$ cat src/rtl/piso_serializer_8bit.sv
// Purpose: parallel-in serial-out shifter; captures a WIDTH-bit word and emits it one bit per clock.
// Latency: first frame bit on serial_out the cycle after the capturing edge; done pulses after the last bit.
// Backpressure: ready=0 while a frame is in flight; load is ignored then, and data_in is only sampled at capture.
// Optional feature: define PISO_PARITY_EN to append an even-parity bit to every frame.
module piso_serializer_8bit #(
    parameter int WIDTH     = 8,
    parameter int MSB_FIRST = 1
) (
    input  logic             clock,
    input  logic             reset,
    input  logic [WIDTH-1:0] data_in,
    input  logic             load,
    output logic             ready,
    output logic             serial_out,
    output logic             serial_valid,
    output logic             done
);

    localparam int CW = $clog2(WIDTH) + 1;
    localparam logic [CW-1:0] LAST_BIT = CW'(WIDTH - 1);

`ifdef PISO_PARITY_EN
    typedef enum logic [1:0] {IDLE = 2'd0, SHIFT = 2'd1, PARITY = 2'd2} state_t;
`else
    typedef enum logic [1:0] {IDLE = 2'd0, SHIFT = 2'd1} state_t;
`endif

    state_t           state_q, state_n;
    logic [WIDTH-1:0] sreg_q, sreg_n;
    logic [CW-1:0]    cnt_q, cnt_n;
    logic             ready_q, ready_n;
    logic             so_q, so_n;
    logic             sv_q, sv_n;
    logic             done_q, done_n;
    logic [WIDTH-1:0] shifted;
`ifdef PISO_PARITY_EN
    logic             par_q, par_n;
`endif

    // The bit currently due out always sits at the "head" end of the word.
    function automatic logic head_bit(input logic [WIDTH-1:0] w);
        return (MSB_FIRST != 0) ? w[WIDTH-1] : w[0];
    endfunction

    // Drop the bit just emitted so the next one moves to the head position.
    always_comb begin
        shifted = (MSB_FIRST != 0) ? {sreg_q[WIDTH-2:0], 1'b0} : {1'b0, sreg_q[WIDTH-1:1]};
    end

    // State register.
    always_ff @(posedge clock or posedge reset) begin
        if (reset) state_q <= IDLE;
        else       state_q <= state_n;
    end

    // Next-state and next-output decode; every output is the registered copy of these.
    always_comb begin
        state_n = state_q;
        sreg_n  = sreg_q;
        cnt_n   = cnt_q;
        ready_n = ready_q;
        so_n    = 1'b0;
        sv_n    = 1'b0;
        done_n  = 1'b0;
`ifdef PISO_PARITY_EN
        par_n   = par_q;
`endif
        case (state_q)
            IDLE: begin
                ready_n = 1'b1;
                if (load) begin
                    sreg_n  = data_in;
                    cnt_n   = '0;
                    state_n = SHIFT;
                    ready_n = 1'b0;
                    so_n    = head_bit(data_in);
                    sv_n    = 1'b1;
`ifdef PISO_PARITY_EN
                    par_n   = ^data_in;
`endif
                end
            end
            SHIFT: begin
                // cnt_q counts bits already shown; it reaches WIDTH at most, so it never wraps.
                cnt_n   = cnt_q + CW'(1);
                ready_n = 1'b0;
                if (cnt_q == LAST_BIT) begin
`ifdef PISO_PARITY_EN
                    state_n = PARITY;
                    so_n    = par_q;
                    sv_n    = 1'b1;
`else
                    state_n = IDLE;
                    ready_n = 1'b1;
                    done_n  = 1'b1;
`endif
                end else begin
                    sreg_n = shifted;
                    so_n   = head_bit(shifted);
                    sv_n   = 1'b1;
                end
            end
`ifdef PISO_PARITY_EN
            PARITY: begin
                state_n = IDLE;
                ready_n = 1'b1;
                done_n  = 1'b1;
            end
`endif
            default: begin
                state_n = IDLE;
                ready_n = 1'b1;
            end
        endcase
    end

    // Datapath and output registers; reset aborts any frame silently.
    always_ff @(posedge clock or posedge reset) begin
        if (reset) begin
            sreg_q  <= '0;
            cnt_q   <= '0;
            ready_q <= 1'b1;
            so_q    <= 1'b0;
            sv_q    <= 1'b0;
            done_q  <= 1'b0;
        end else begin
            sreg_q  <= sreg_n;
            cnt_q   <= cnt_n;
            ready_q <= ready_n;
            so_q    <= so_n;
            sv_q    <= sv_n;
            done_q  <= done_n;
        end
    end

`ifdef PISO_PARITY_EN
    // Parity of the captured word, held for the whole frame.
    always_ff @(posedge clock or posedge reset) begin
        if (reset) par_q <= 1'b0;
        else       par_q <= par_n;
    end
`endif

    assign ready        = ready_q;
    assign serial_out   = so_q;
    assign serial_valid = sv_q;
    assign done         = done_q;

endmodule

$ cat config.mk
export PLATFORM = asap7
export DESIGN_NAME = piso_serializer_8bit
export DESIGN_NICKNAME = d
export VERILOG_FILES = /design/src/rtl/piso_serializer_8bit.sv
export SDC_FILE = /design/constraint.sdc
export NUM_CORES = 1
export LEC_CHECK = 0
export ABC_AREA = 1
export BUFFER_PORTS_ARGS = -buffer_cell BUFx4_ASAP7_75t_R
export CAP_MARGIN = 20
export CELL_PAD_IN_SITES_DETAIL_PLACEMENT = 1
export CELL_PAD_IN_SITES_GLOBAL_PLACEMENT = 1
export CORE_MARGIN = 1.2
export CORE_UTILIZATION = 48
export CORNER = BC
export DETAILED_ROUTE_END_ITERATION = 10
export PLACE_DENSITY_LB_ADDON = 0.3
export SLEW_MARGIN = 20
export SYNTH_ARGS = -nofsm -noshare
export SYNTH_HDL_FRONTEND = slang
export SYNTH_SLANG_ARGS = --single-unit
export TNS_END_PERCENT = 100
$ cat constraint.sdc
# times in ps, capacitances in fF
create_clock -name clock -period 250 [get_ports clock]
set_input_delay 12.5 -clock clock [delete_from_list [all_inputs] [get_ports clock]]
set_output_delay 12.5 -clock clock [all_outputs]
set_load 0.5 [all_outputs]
== Yosys cells after proc, flatten, opt, wreduce, memory -nomap -nowiden ==
Index checks and enable logic that the tools add are counted.

* Bits in registers: 17
* Bits in latches: 0
* RAM bits: 0
* Bits in read-only memories: 0
* Output and inout bits: 4
* Memories kept: 0

* Add/subtract/negate cells: 1
* Multipliers: 0
* Div/mod/pow operators: 0
* Order comparisons: 0
* Eq/ne operators: 5
* Shifts and indexed selects: 0
* Multiplexer cells: 18
* Bitwise gates (word level): 0
* Reductions and logical operators: 5

{| class="wikitable"
|+ Operators by type and width
! cell !! number
|-
| $mux 7 || 2
|-
| $pmux 7 s2 || 1
|-
| $pmux 4 s2 || 1
|-
| $mux 1 || 7
|-
| $ne 2x2->1 const B || 3
|-
| $pmux 1 s2 || 3
|-
| $add 4x1->4 const B || 1
|-
| $eq 4x3->1 const B || 1
|-
| $mux 2 || 2
|-
| $mux 4 || 1
|-
| $pmux 2 s2 || 1
|-
| $reduce_and 2->1 || 2
|-
| $reduce_and 3->1 || 1
|-
| $eq 2x1->1 const B || 1
|-
| $logic_not 2->1 || 1
|-
| $reduce_bool 2->1 || 1
|}

== Depth between registers and ports, before layout ==
Gate-level depths: netlist (run 1).

* Depth in word-level cells: 3
* Gate-level depth with buffers: 6
* Mapped depth without buffers: 5

== Worst setup path after synthesis (run 1) ==
OpenSTA, ideal clock, no wires.

* Kind: register to register
* From: reg cnt_q[0]
* To: reg sreg_q[0]
* Setup time: 15.3 ps
* Arrival: 134.3 ps
* Required time: 234.7 ps
* Setup slack: 100.4 ps
* Cell stages (with the launch flop): 6
* Path buffers: 0
* Cells stage by stage: DFFASRHQNx1 -> NOR2x2 -> INVx2 -> OAI21x1 -> NAND2x2 -> OAI21x1

* Cells in the longest elaborated chain, start to end: 3

{| class="wikitable"
|+ RTL lines
! what !! RTL line !! source
|-
| start: declaration || 30 || <nowiki>logic [CW-1:0] cnt_q, cnt_n;</nowiki>
|-
| start signal: assignment || 128 || <nowiki>cnt_q <= cnt_n;</nowiki>
|-
| $eq 4x3->1 || 87 || <nowiki>if (cnt_q == LAST_BIT) begin</nowiki>
|-
| $ne 2x2->1 (no source line) || n/a ||
|-
| $reduce_and 3->1 (no source line) || n/a ||
|-
| end signal: assignment || 127 || <nowiki>sreg_q <= sreg_n;</nowiki>
|-
| end: declaration || 29 || <nowiki>logic [WIDTH-1:0] sreg_q, sreg_n;</nowiki>
|}

No other way between the ends.
A chain may end at the register's enable or synchronous reset.

== Worst setup path in the final report (run 1) ==
* From: reg state_q[0]
* To: reg sreg_q[6]

* Cells in the longest elaborated chain, start to end: 3
* Elaborated cells between the ends (all ways): 7
* Classes of those cells: eq/ne: 3; mux: 1; reduce/logical: 3

{| class="wikitable"
|+ RTL lines
! what !! RTL line !! source
|-
| start: declaration || 28 || <nowiki>state_t state_q, state_n;</nowiki>
|-
| start signal: assignment || 53 || <nowiki>else state_q <= state_n;</nowiki>
|-
| $eq 2x1->1 / $logic_not 2->1 (equally long branches) || 68 || <nowiki>case (state_q)</nowiki>
|-
| $ne 2x2->1 (no source line) / $reduce_bool 2->1 (equally long branches) || n/a ||
|-
| $reduce_and 3->1 (no source line) || n/a ||
|}

Several ways; a longest one is shown, not always the timed one.

==> results by group, run 1 <==
Placement
  – Hpwl dp: 177 um
  – IO Port Bufs: 14
  – Post-Place Cells: 156
  – Global placement routability congestion: between 0.4 and 0.5

Cells and area
  – Register area: 6.07 um2
  – Number of nets in the layout: 138
  – Diode count: 0
  – Multi-input combinational cell area: 5.51 um2
  – Final Non-Filler Cells: 162
  – Fillcell total: 200
  – Layout area overhead: 27.5%
  – Layout cell share with drive strength beyond 1: ~22%

Setup path
  – Reg2Reg Setup Slack: roughly 76 ps
  – Reg-to-reg endpoint: sreg_q[6]$_DFFE_PP0P_
  – Worst EP arrival: 194 ps
  – Crit path kind: flop to flop
  – CP max FO: 10
  – CP startpoint kind: flop
  – CP required: 270 ps
  – Slowest library cell on the worst path: DFFASRHQNx1
  – R2r worst-path depth: 3
  – Critical path launch point: state_q[0]$_DFFE_PP0P_
  – Crit-path cells: NAND2x1 -> AOI21x1 -> NOR2x1
  – Start of the worst register-to-register path: state_q[0]$_DFFE_PP0P_
  – Worst path max stage delay: roughly 70 ps
  – Critical path capture point type: flop

Synth
  – Syn Std Cell Area: ~13 um2
  – Unique cell type count in the Yosys netlist: 18
  – Sequential share of the synthesized area: 47.2%
  – Post-Syn Area per Cell: 0.140 um2
  – Count leader, synth: INVx1
  – Synth async-reset ratio: 100%
  – Top cells by count, synth: INVx1 (17), DFFASRHQNx1 (16), AOI21x1 (14), NAND2x1 (14), OAI21x1 (9)
  – Synth Flop Type: DFFASRHQNx1
  – Synth top area share: between 40% and 50%
  – Synth top area cells: DFFASRHQNx1 (47%), AOI21x1 (13%), NAND2x1 (9.5%), OAI21x1 (8.2%), INVx1 (5.8%)
  – Post-synth top area cell: DFFASRHQNx1
  – Synth warnings: 1
  – Cell count after synthesis: 92
  – FF+latch count, synth: 16

Die
  – Boundary pin count: 15
  – Core region area: 24.9 um2
  – Die area: 57.4 um2
  – Initial Util: 51.5%
  – Die H: 7.57 um
  – Row count: 18
  – Die Wd: 7.57 um

CTS
  – H-Tree Depth: 1
  – Clock Latency Late Sink: 33 ps
  – Clock buffer count from CTS: 3
  – Clock sink count: 16
  – Bufs on Longest Clock Path: 2
  – Clk slew on worst S/H paths: 22 ps
  – CTS tree: built
  – Root buffer cell: BUFx2

STA
  – Hold Violations, Final: 0
  – RSZ-0062 raised after global routing: false
  – Max-slew violation count: 0
  – Least-Margin Pin Slew: 98.3 ps
  – Fin crit period: 174 ps
  – Setup TNS Final: 0 ps
  – Highest Clock Rate: 5760 MHz
  – # setup viols final: 0
  – Relative slew slack: 69.3%
  – Hold_ws: 4.44 ps
  – Ratio of final minimum period to clock period: 69.5%
  – Clk_skew: about 2.6 ps

Global routing
  – Grt total ovfl: 0
  – First-pass GRT wire length: between 400 and 500 um
  – Largest net degree at the start of global routing: 17
  – Number of global-route vias before repair: 860
  – Total GRT Usage: 5.60%

Route
  – DR WL/cell: 1.43 um
  – Initial drt markers: 10
  – DRT Pass-1 Iters: 2
  – Routed Antenna Nets: 0
  – # DRC: 0
  – Final WL: about 230 um
  – Post-DR vias/cell: 5.21
  – Via count: approximately 840

Pwr
  – P per Cell Area: 32300 nW/um2
  – Leak: 7.09 nW
  – Max IR drop VDD: between 0.01 and 0.015 V

Run status
  – Outcome: completed

Run
  – Maxcap violations: 0

Min path
  – Hold Path Class: input pin to asynchronous set/reset pin
through the flow:
step           total power, mW  instance area, um2  setup WS (ps)  util (%)
6_report                 0.528                16.4           76.4      65.7
5_1_grt                  0.551                16.4           71.5      65.7
4_1_cts                  0.531                16.4           76.3      65.7
3_5_place_dp             0.466                15.8           80.0      63.5
3_3_place_gp             0.459                15.8           83.8      63.5
2_1_floorplan            0.425                13.5            100         -
timing repair:
item                                   in CTS  in global routing
setup buffers                               0                  0
hold buffers                                2                  0
resized for setup                           0                  0
endpoints found under the hold margin       2                  0
layout by cell type, fill, tap and decap left out:
cell,synthesis,layout
TIEHIx1,1,16
OA21x2,1,1
BUFx4,0,14
BUFx8,0,1
INVx2,3,3
INVx3,1,1
NAND3x1,1,1
INVx1,17,17
AO32x1,1,1
DFFASRHQNx1,16,16
NOR2x1,8,8
AO21x1,1,1
BUFx2,0,5
OAI22x1,1,1
AOI21x1,14,14
BUFx3,1,1
NAND2x1,14,14
NAND2x2,1,1
NOR2x2,1,1
OAI21x1,9,9
worst max-delay path, delay by kind of cell, from the launching register on:
kind | cells | cell delay, ps
AO/OA/AOI/OAI | 1 | 19
AND/OR/NAND/NOR | 2 | 72
flip-flops | 1 | 70
routing by layer:
layer	GRT usage, %	routed length (um)	vias up	part of all wire [%]
M1	-	-	334	-
M2	11.4	89	468	38
M3	11.6	122	33	53
M4	1.64	10	9	4.3
M5	2.55	10	0	4.3
M6	0	0	0	0
M7	0	0	-	0
state kept, by name (all words and copies together), names as in the netlist:
name and count:
sreg_q 7, cnt_q 4, serial_valid 1, serial_out 1, done 1, ready 1
state_q 1
kinds of logic after synthesis:
kind of cell | synth area share (%)
AOI/OAI and AO/OA | 24.4
buffers and inverters | 9.53
DFF | 47.2
other | 0.341
and+or+nand+nor | 18.5
worst max-delay path by stage:
stage	end	slack, ps	depth (start not counted)
finish	sreg_q[6]$_DFFE_PP0P_	76	3
detailed placement	sreg_q[6]$_DFFE_PP0P_	80	3
global route	sreg_q[0]$_DFFE_PP0P_	71	4
global placement	sreg_q[0]$_DFFE_PP0P_	84	4
CTS	sreg_q[6]$_DFFE_PP0P_	76	3
floorplan	sreg_q[0]$_DFFE_PP0P_	100	5
cell type report:
cell class | count | share of cell area, %
well taps | 36 | 6.41
multi-input cells | 52 | 33.7
tie cells | 16 | 4.27
inverters | 21 | 6.06
flip-flops and latches | 16 | 37.0
repair buffers | 17 | 10.2
clock buffers | 4 | 2.40
power by group:
| group | switching, mW | leakage [nW] | total (mW) | internal (mW) |
|---|---|---|---|---|
| Sequential | 0.0452 | 1.86 | 0.205 | 0.160 |
| Combinational | 0.153 | 4.95 | 0.257 | 0.104 |
| Clock | 0.0314 | 0.283 | 0.0656 | 0.0342 |
| Total | 0.230 | 7.09 | 0.528 | 0.298 |
No activity file was read; power rests on OpenSTA's default activity.
==> run 2, diff against run 1 <==
--- a/config.mk
+++ b/config.mk
@@ -11,7 +11,7 @@
 export CELL_PAD_IN_SITES_DETAIL_PLACEMENT = 1
 export CELL_PAD_IN_SITES_GLOBAL_PLACEMENT = 1
 export CORE_MARGIN = 1.2
-export CORE_UTILIZATION = 48
+export CORE_UTILIZATION = 40
 export CORNER = BC
 export DETAILED_ROUTE_END_ITERATION = 10
 export PLACE_DENSITY_LB_ADDON = 0.3
==> constraint.sdc (replaced) <==
# times in ps, capacitances in fF
create_clock -name clock -period 140 [get_ports clock]
set_input_delay 7 -clock clock [delete_from_list [all_inputs] [get_ports clock]]
set_output_delay 7 -clock clock [all_outputs]
set_load 0.5 [all_outputs]
==> results by group, run 2 (same netlist as run 1, synthesis figures left out) <==
Run status
  – Outcome: completed (unchanged)

STA
  – RSZ-0062 raised after global routing: true (was false)
  – Final worst setup slack: 2.82 ps (was 76.4 ps)
  – Highest Clock Rate: 7290 MHz (was 5760 MHz)
  – # setup viols final: 0 (unchanged)
  – Hold Violations, Final: 0 (unchanged)
  – Least-Margin Pin Slew: 70.5 ps (was 98.3 ps)
  – Relative slew slack: 78.0% (was 69.3%)
  – Fin crit period: 137 ps (was 174 ps)
  – Clk_skew: 2.13 ps (was 2.57 ps)
  – Max-slew violation count: 0 (unchanged)
  – Ratio of final minimum period to clock period: 98.0% (was 69.5%)

Die
  – Row count: 20 (was 18)
  – Initial Util: 42.4% (was 51.5%)
  – Core region area: 30.3 um2 (was 24.9 um2)
  – Die H: 8.07 um (was 7.57 um)
  – Die area: 65.1 um2 (was 57.4 um2)
  – Die Wd: 8.07 um (was 7.57 um)
  – Boundary pin count: 15 (unchanged)

Setup path
  – Top Family by Delay on Critical Path: flip-flops (was simple AND/OR/NAND/NOR gates)
  – Crit path kind: flop to flop (unchanged)
  – Crit-path cells: NOR2x2 -> NAND3x1 -> BUFx6f -> AOI21x1 -> NOR2x1 (was NAND2x1 -> AOI21x1 -> NOR2x1)
  – CP required: 160 ps (was 270 ps)
  – Worst path max stage delay: 51 ps (was 70 ps)
  – Count of buffer and inverter cells on the critical path: 1 (was 0)
  – Worst EP arrival: 157 ps (was 194 ps)
  – CP startpoint kind: flop (unchanged)
  – Critical path capture point type: flop (unchanged)
  – CP max FO: 5 (was 10)
  – Slowest library cell on the worst path: DFFASRHQNx1 (unchanged)

Route
  – Post-DR vias/cell: 4.80 (was 5.21)
  – Routed Antenna Nets: 0 (unchanged)
  – Via count: 888 (was 844)
  – DRT Pass-1 Iters: 2 (unchanged)
  – # DRC: 0 (unchanged)
  – Initial drt markers: 13 (was 10)
  – Final WL: 244 um (was 232 um)
  – DR WL/cell: 1.32 um (was 1.43 um)

Cells and area
  – Layout cell share with drive strength beyond 1: 34.5% (was 22.2%)
  – Final Non-Filler Cells: 185 (was 162)
  – Diode count: 0 (unchanged)
  – Commonest non-fill, non-tap cell in the layout: INVx1 (unchanged)
  – Layout area overhead: 45.3% (was 27.5%)
  – Max reg flops: 7 (unchanged)
  – Largest regs: sreg_q x7, cnt_q x4 (unchanged)
  – Core Util, Final: 61.5% (was 65.7%)
  – Commonest cells after routing, fill and taps aside: INVx1 (17), DFFASRHQNx1 (16), TIEHIx1 (16) (unchanged)
  – Number of nets in the layout: 157 (was 138)
  – Reg with most FFs: sreg_q (unchanged)

Placement
  – IO Port Bufs: 14 (unchanged)
  – Hpwl dp: 194 um (was 177 um)
  – Post-Place Cells: 173 (was 156)
  – Global placement routability congestion: 0.450 (was 0.469)
  – Worst slack, placed: 2.82 ps (was 80.0 ps)

Pwr
  – Leak: 9.59 nW (was 7.09 nW)
  – Max IR drop VDD: 0.0284 V (was 0.0126 V)
  – P per Cell Area: 57700 nW/um2 (was 32300 nW/um2)

CTS
  – Clock buffer count from CTS: 3 (unchanged)
  – CTS tree: built (unchanged)
  – Clock sink count: 16 (unchanged)
  – Bufs on Longest Clock Path: 2 (unchanged)
  – Clock Latency Late Sink: 32 ps (was 33 ps)
  – H-Tree Depth: 1 (unchanged)
  – Clk slew on worst S/H paths: 21 ps (was 22 ps)
  – Root buffer cell: BUFx2 (unchanged)

Min path
  – Hold Path Class: input pin to flop (was input pin to asynchronous set/reset pin)

Run
  – Maxcap violations: 0 (unchanged)

Global routing
  – Total GRT Usage: 5.06% (was 5.60%)
  – Number of global-route vias before repair: 911 (was 860)
  – First-pass GRT wire length: 420 um (was 404 um)
  – Largest net degree at the start of global routing: 12 (was 17)
  – Grt total ovfl: 0 (unchanged)
[run 2: metal layers]
| metal | track usage, % | vias up | wire (um) |
|---|---|---|---|
| M7 | 0 | - | 0 |
| M6 | 0 | 0 | 0 |
| M5 | 2.60 | 0 | 10 |
| M4 | 1.43 | 9 | 12 |
| M3 | 10.1 | 29 | 127 |
| M2 | 10.6 | 478 | 94 |
| M1 | - | 372 | - |
[run 2: final timing paths]
path	from	end	slack, ps	cells past startpoint
min in group asynchronous	reset	serial_out$_DFF_PP0_	4	3
worst min register to register	sreg_q[0]$_DFFE_PP0P_	sreg_q[0]$_DFFE_PP0P_	40	1
max in group asynchronous	reset	cnt_q[2]$_DFFE_PP0P_	89	4
worst max register to register	cnt_q[0]$_DFFE_PP0P_	sreg_q[3]$_DFFE_PP0P_	3	5
worst max-delay path	cnt_q[0]$_DFFE_PP0P_	sreg_q[3]$_DFFE_PP0P_	3	5
worst min-delay path	data_in[1]	sreg_q[1]$_DFFE_PP0P_	2	5
[run 2: timing repair]
action	4_1_cts	5_1_grt
endpoints found under the hold margin	11	1
setup endpoints to repair	1	7
pin swaps	0	3
hold buffers	3	1
cloned	0	1
setup buffers	1	2
gates resized for setup	0	6
[run 2: tightest hold or removal path, cell delays in order]
cell,delay (ps)
BUFx4,16
NAND2x2,6
OAI21x1,5
AOI21x1,6
NOR2x1,7
[run 2: final cells by class]
type,instances,area (um2)
tie cells,16,0.700
fillers,235,11.7
flip-flops and latches,16,6.07
multi-input cells,52,5.69
well taps,40,1.17
repair buffers,36,3.65
inverters,21,1.01
clock buffers,4,0.394
[run 2: where the power goes]
group	switching, mW	internal, mW	total [mW]	leakage, nW
Clock	0.0559	0.0610	0.117	0.283
Combinational	0.326	0.289	0.616	7.45
Sequential	0.0579	0.285	0.343	1.86
Total	0.440	0.636	1.08	9.59
[run 2: per-stage QoR]
step,power (mW),setup TNS (ps),area (um2),hold slack [ps]
floorplan,0.759,-59.7,13.5,7.97
global placement,0.917,0,17.4,26.5
detailed placement,0.928,0,17.4,26.2
CTS,1.05,0,18.1,0.430
global route,1.13,-4.21,18.7,0.885
finish,1.08,0,18.7,2.10
==> run 3, diff against run 2 <==
--- a/config.mk
+++ b/config.mk
@@ -11,7 +11,7 @@
 export CELL_PAD_IN_SITES_DETAIL_PLACEMENT = 1
 export CELL_PAD_IN_SITES_GLOBAL_PLACEMENT = 1
 export CORE_MARGIN = 1.2
-export CORE_UTILIZATION = 40
+export CORE_UTILIZATION = 44
 export CORNER = BC
 export DETAILED_ROUTE_END_ITERATION = 10
 export PLACE_DENSITY_LB_ADDON = 0.3
==> constraint.sdc (replaced) <==
# times in ps, capacitances in fF
create_clock -name clock -period 150 [get_ports clock]
set_input_delay 7.5 -clock clock [delete_from_list [all_inputs] [get_ports clock]]
set_output_delay 7.5 -clock clock [all_outputs]
set_load 0.5 [all_outputs]
==> results by group, run 3 (same netlist as run 1, synthesis figures left out) <==
Run status
  – Outcome: finished, violations left (was completed)
  – Failing checks: negative hold slack

CTS
  – CTS tree: built (unchanged)
  – Clock sink count: 16 (unchanged)
  – Root buffer cell: BUFx2 (unchanged)
  – Bufs on Longest Clock Path: 2 (unchanged)
  – Clock Latency Late Sink: 33 ps (was 32 ps)
  – H-Tree Depth: 1 (unchanged)
  – Clock buffer count from CTS: 3 (unchanged)
  – Clk slew on worst S/H paths: 22 ps (was 21 ps)

Die
  – Row count: 19 (was 20)
  – Die Wd: 7.80 um (was 8.07 um)
  – Boundary pin count: 15 (unchanged)
  – Initial Util: 46.8% (was 42.4%)
  – Die area: 60.9 um2 (was 65.1 um2)
  – Core region area: 27.4 um2 (was 30.3 um2)
  – Die H: 7.80 um (was 8.07 um)

Placement
  – IO Port Bufs: 14 (unchanged)
  – Post-place instance area: 16.5 um2 (was 17.4 um2)
  – Global placement routability congestion: 0.451 (was 0.450)
  – Hpwl dp: 177 um (was 194 um)

STA
  – Relative slew slack: 67.8% (was 78.0%)
  – Least-Margin Pin Slew: 103 ps (was 70.5 ps)
  – Clk_skew: 1.95 ps (was 2.13 ps)
  – Ratio of final minimum period to clock period: 97.2% (was 98.0%)
  – Fin crit period: 146 ps (was 137 ps)
  – Hold Violations, Final: 2 (was 0)
  – Highest Clock Rate: 6860 MHz (was 7290 MHz)
  – Max-slew violation count: 0 (unchanged)
  – # setup viols final: 0 (unchanged)
  – Hold_ws: -0.160 ps (was 2.10 ps)

Setup path
  – CP required: 171 ps (was 160 ps)
  – Critical path capture point type: flop (unchanged)
  – Start of the worst register-to-register path: cnt_q[1]$_DFFE_PP0P_ (was cnt_q[0]$_DFFE_PP0P_)
  – Crit path kind: flop to flop (unchanged)
  – CP startpoint kind: flop (unchanged)
  – Critical path launch point: cnt_q[1]$_DFFE_PP0P_ (was cnt_q[0]$_DFFE_PP0P_)
  – Worst EP arrival: 167 ps (was 157 ps)
  – CP max FO: 8 (was 5)

Cells and area
  – Core Util, Final: 64.4% (was 61.5%)
  – Max reg flops: 7 (unchanged)
  – Layout Cell Area excl Fill: 17.7 um2 (was 18.7 um2)
  – Layout cell share with drive strength beyond 1: 29.2% (was 34.5%)
  – Layout area overhead: 37.5% (was 45.3%)
  – Commonest cells after routing, fill and taps aside: INVx1 (17), DFFASRHQNx1 (16), TIEHIx1 (16) (unchanged)
  – Largest regs: sreg_q x7, cnt_q x4 (unchanged)
  – Diode count: 0 (unchanged)
  – Reg with most FFs: sreg_q (unchanged)
  – Commonest non-fill, non-tap cell in the layout: INVx1 (unchanged)
  – Fillcell total: 213 (was 235)
  – Number of nets in the layout: 149 (was 157)

Route
  – # DRC: 0 (unchanged)
  – Initial drt markers: 9 (was 13)
  – Routed Antenna Nets: 0 (unchanged)
  – Post-DR vias/cell: 5.29 (was 4.80)
  – DR WL/cell: 1.49 um (was 1.32 um)
  – Final WL: 260 um (was 244 um)
  – Via count: 925 (was 888)
  – DRT Pass-1 Iters: 2 (unchanged)

Pwr
  – Clk pwr share: 11.6% (was 10.9%)
  – Internal power: 0.560 mW (was 0.636 mW)
  – Psw: 0.415 mW (was 0.440 mW)
  – Sequential share of power: 33.6% (was 31.9%)
  – Comb pwr share: 54.8% (was 57.2%)
  – Switching Fraction: 42.6% (was 40.9%)
  – Leak: 8.32 nW (was 9.59 nW)
  – P per Cell Area: 55200 nW/um2 (was 57700 nW/um2)
  – Max IR drop VDD: 0.0254 V (was 0.0284 V)

Run
  – Maxcap violations: 0 (unchanged)

Global routing
  – Grt total ovfl: 0 (unchanged)
  – Total GRT Usage: 5.57% (was 5.06%)
  – First-pass GRT wire length: 417 um (was 420 um)
  – Largest net degree at the start of global routing: 17 (was 12)
  – Number of global-route vias before repair: 932 (was 911)

Min path
  – Hold Path Class: input pin to asynchronous set/reset pin (was input pin to flop)
run 3: cell count changes in the layout (fill, tap and decap cells not counted), moves of 2 or more:
cell / change
NAND2x1: +3
BUFx6f: -4
BUFx3: -2
NAND2x2: -3
BUFx2: -2
run 3: metal layers:
metal	global-route usage [%]	vias to the layer above	routed length [um]
M1	-	355	-
M5	2.19	0	9
M3	12.1	41	139
M4	2.00	11	22
M2	10.8	518	88
M6	0	0	0
M7	0	-	0
run 3: area by class of cell:
cell class                      instances  area, um2  area share (%)
Clock buffer                            4      0.394            2.23
Tap cell                               38       1.11            6.28
Sequential cell                        16       6.07            34.4
Multi-Input combinational cell         52       5.64            32.0
Inverter                               21       1.01            5.70
Tie cell                               16      0.700            3.96
Timing Repair Buffer                   28       2.74            15.5
run 3: per-stage QoR:
step | setup slack [ps] | TNS (ps) | total power [mW] | instances
2_1_floorplan | 0.376 | 0 | 0.709 | 107
3_3_place_gp | 3.02 | 0 | 0.812 | 164
3_5_place_dp | -0.610 | -0.669 | 0.822 | 164
4_1_cts | 1.20 | 0 | 0.941 | 170
5_1_grt | -0.697 | -1.67 | 1.01 | 175
6_report | 4.23 | 0 | 0.975 | 175
run 3: power by group through the flow:
stage | logic [mW] | clock network [mW] | registers (mW)
final | 0.535 | 0.113 | 0.328
after global routing | 0.563 | 0.118 | 0.333
after CTS | 0.500 | 0.112 | 0.329
after detailed placement | 0.489 | 0 | 0.333
after global placement | 0.481 | 0 | 0.331
after floorplan | 0.381 | 0 | 0.327
run 3: critical path: stages (launching register included):
cell and delay [ps]:
DFFASRHQNx1 54, NOR2x2 20, INVx2 9, OAI21x1 11, BUFx6f 18, AOI21x1 9
NOR2x1 9
run 3: path summary, 6_finish.rpt:
check / depth (start not counted) / endpoint / slack, ps
max in group asynchronous: 2 / ready$_DFF_PP1_ / 109
worst min-delay path: 2 / serial_valid$_DFF_PP0_ / -0.2
worst max-delay path: 6 / sreg_q[6]$_DFFE_PP0P_ / 4
worst max register to register: 6 / sreg_q[6]$_DFFE_PP0P_ / 4
worst min register to register: 1 / sreg_q[0]$_DFFE_PP0P_ / 42
min in group clock: 4 / serial_out$_DFF_PP0_ / 0.6
run 3: timing repair:
item                       CTS  global route
hold buffers                 2             0
resized for setup            1             1
setup buffers                0             5
hold endpoints to repair     2             0
setup endpoints to repair    6             7
pin swaps                    0             1
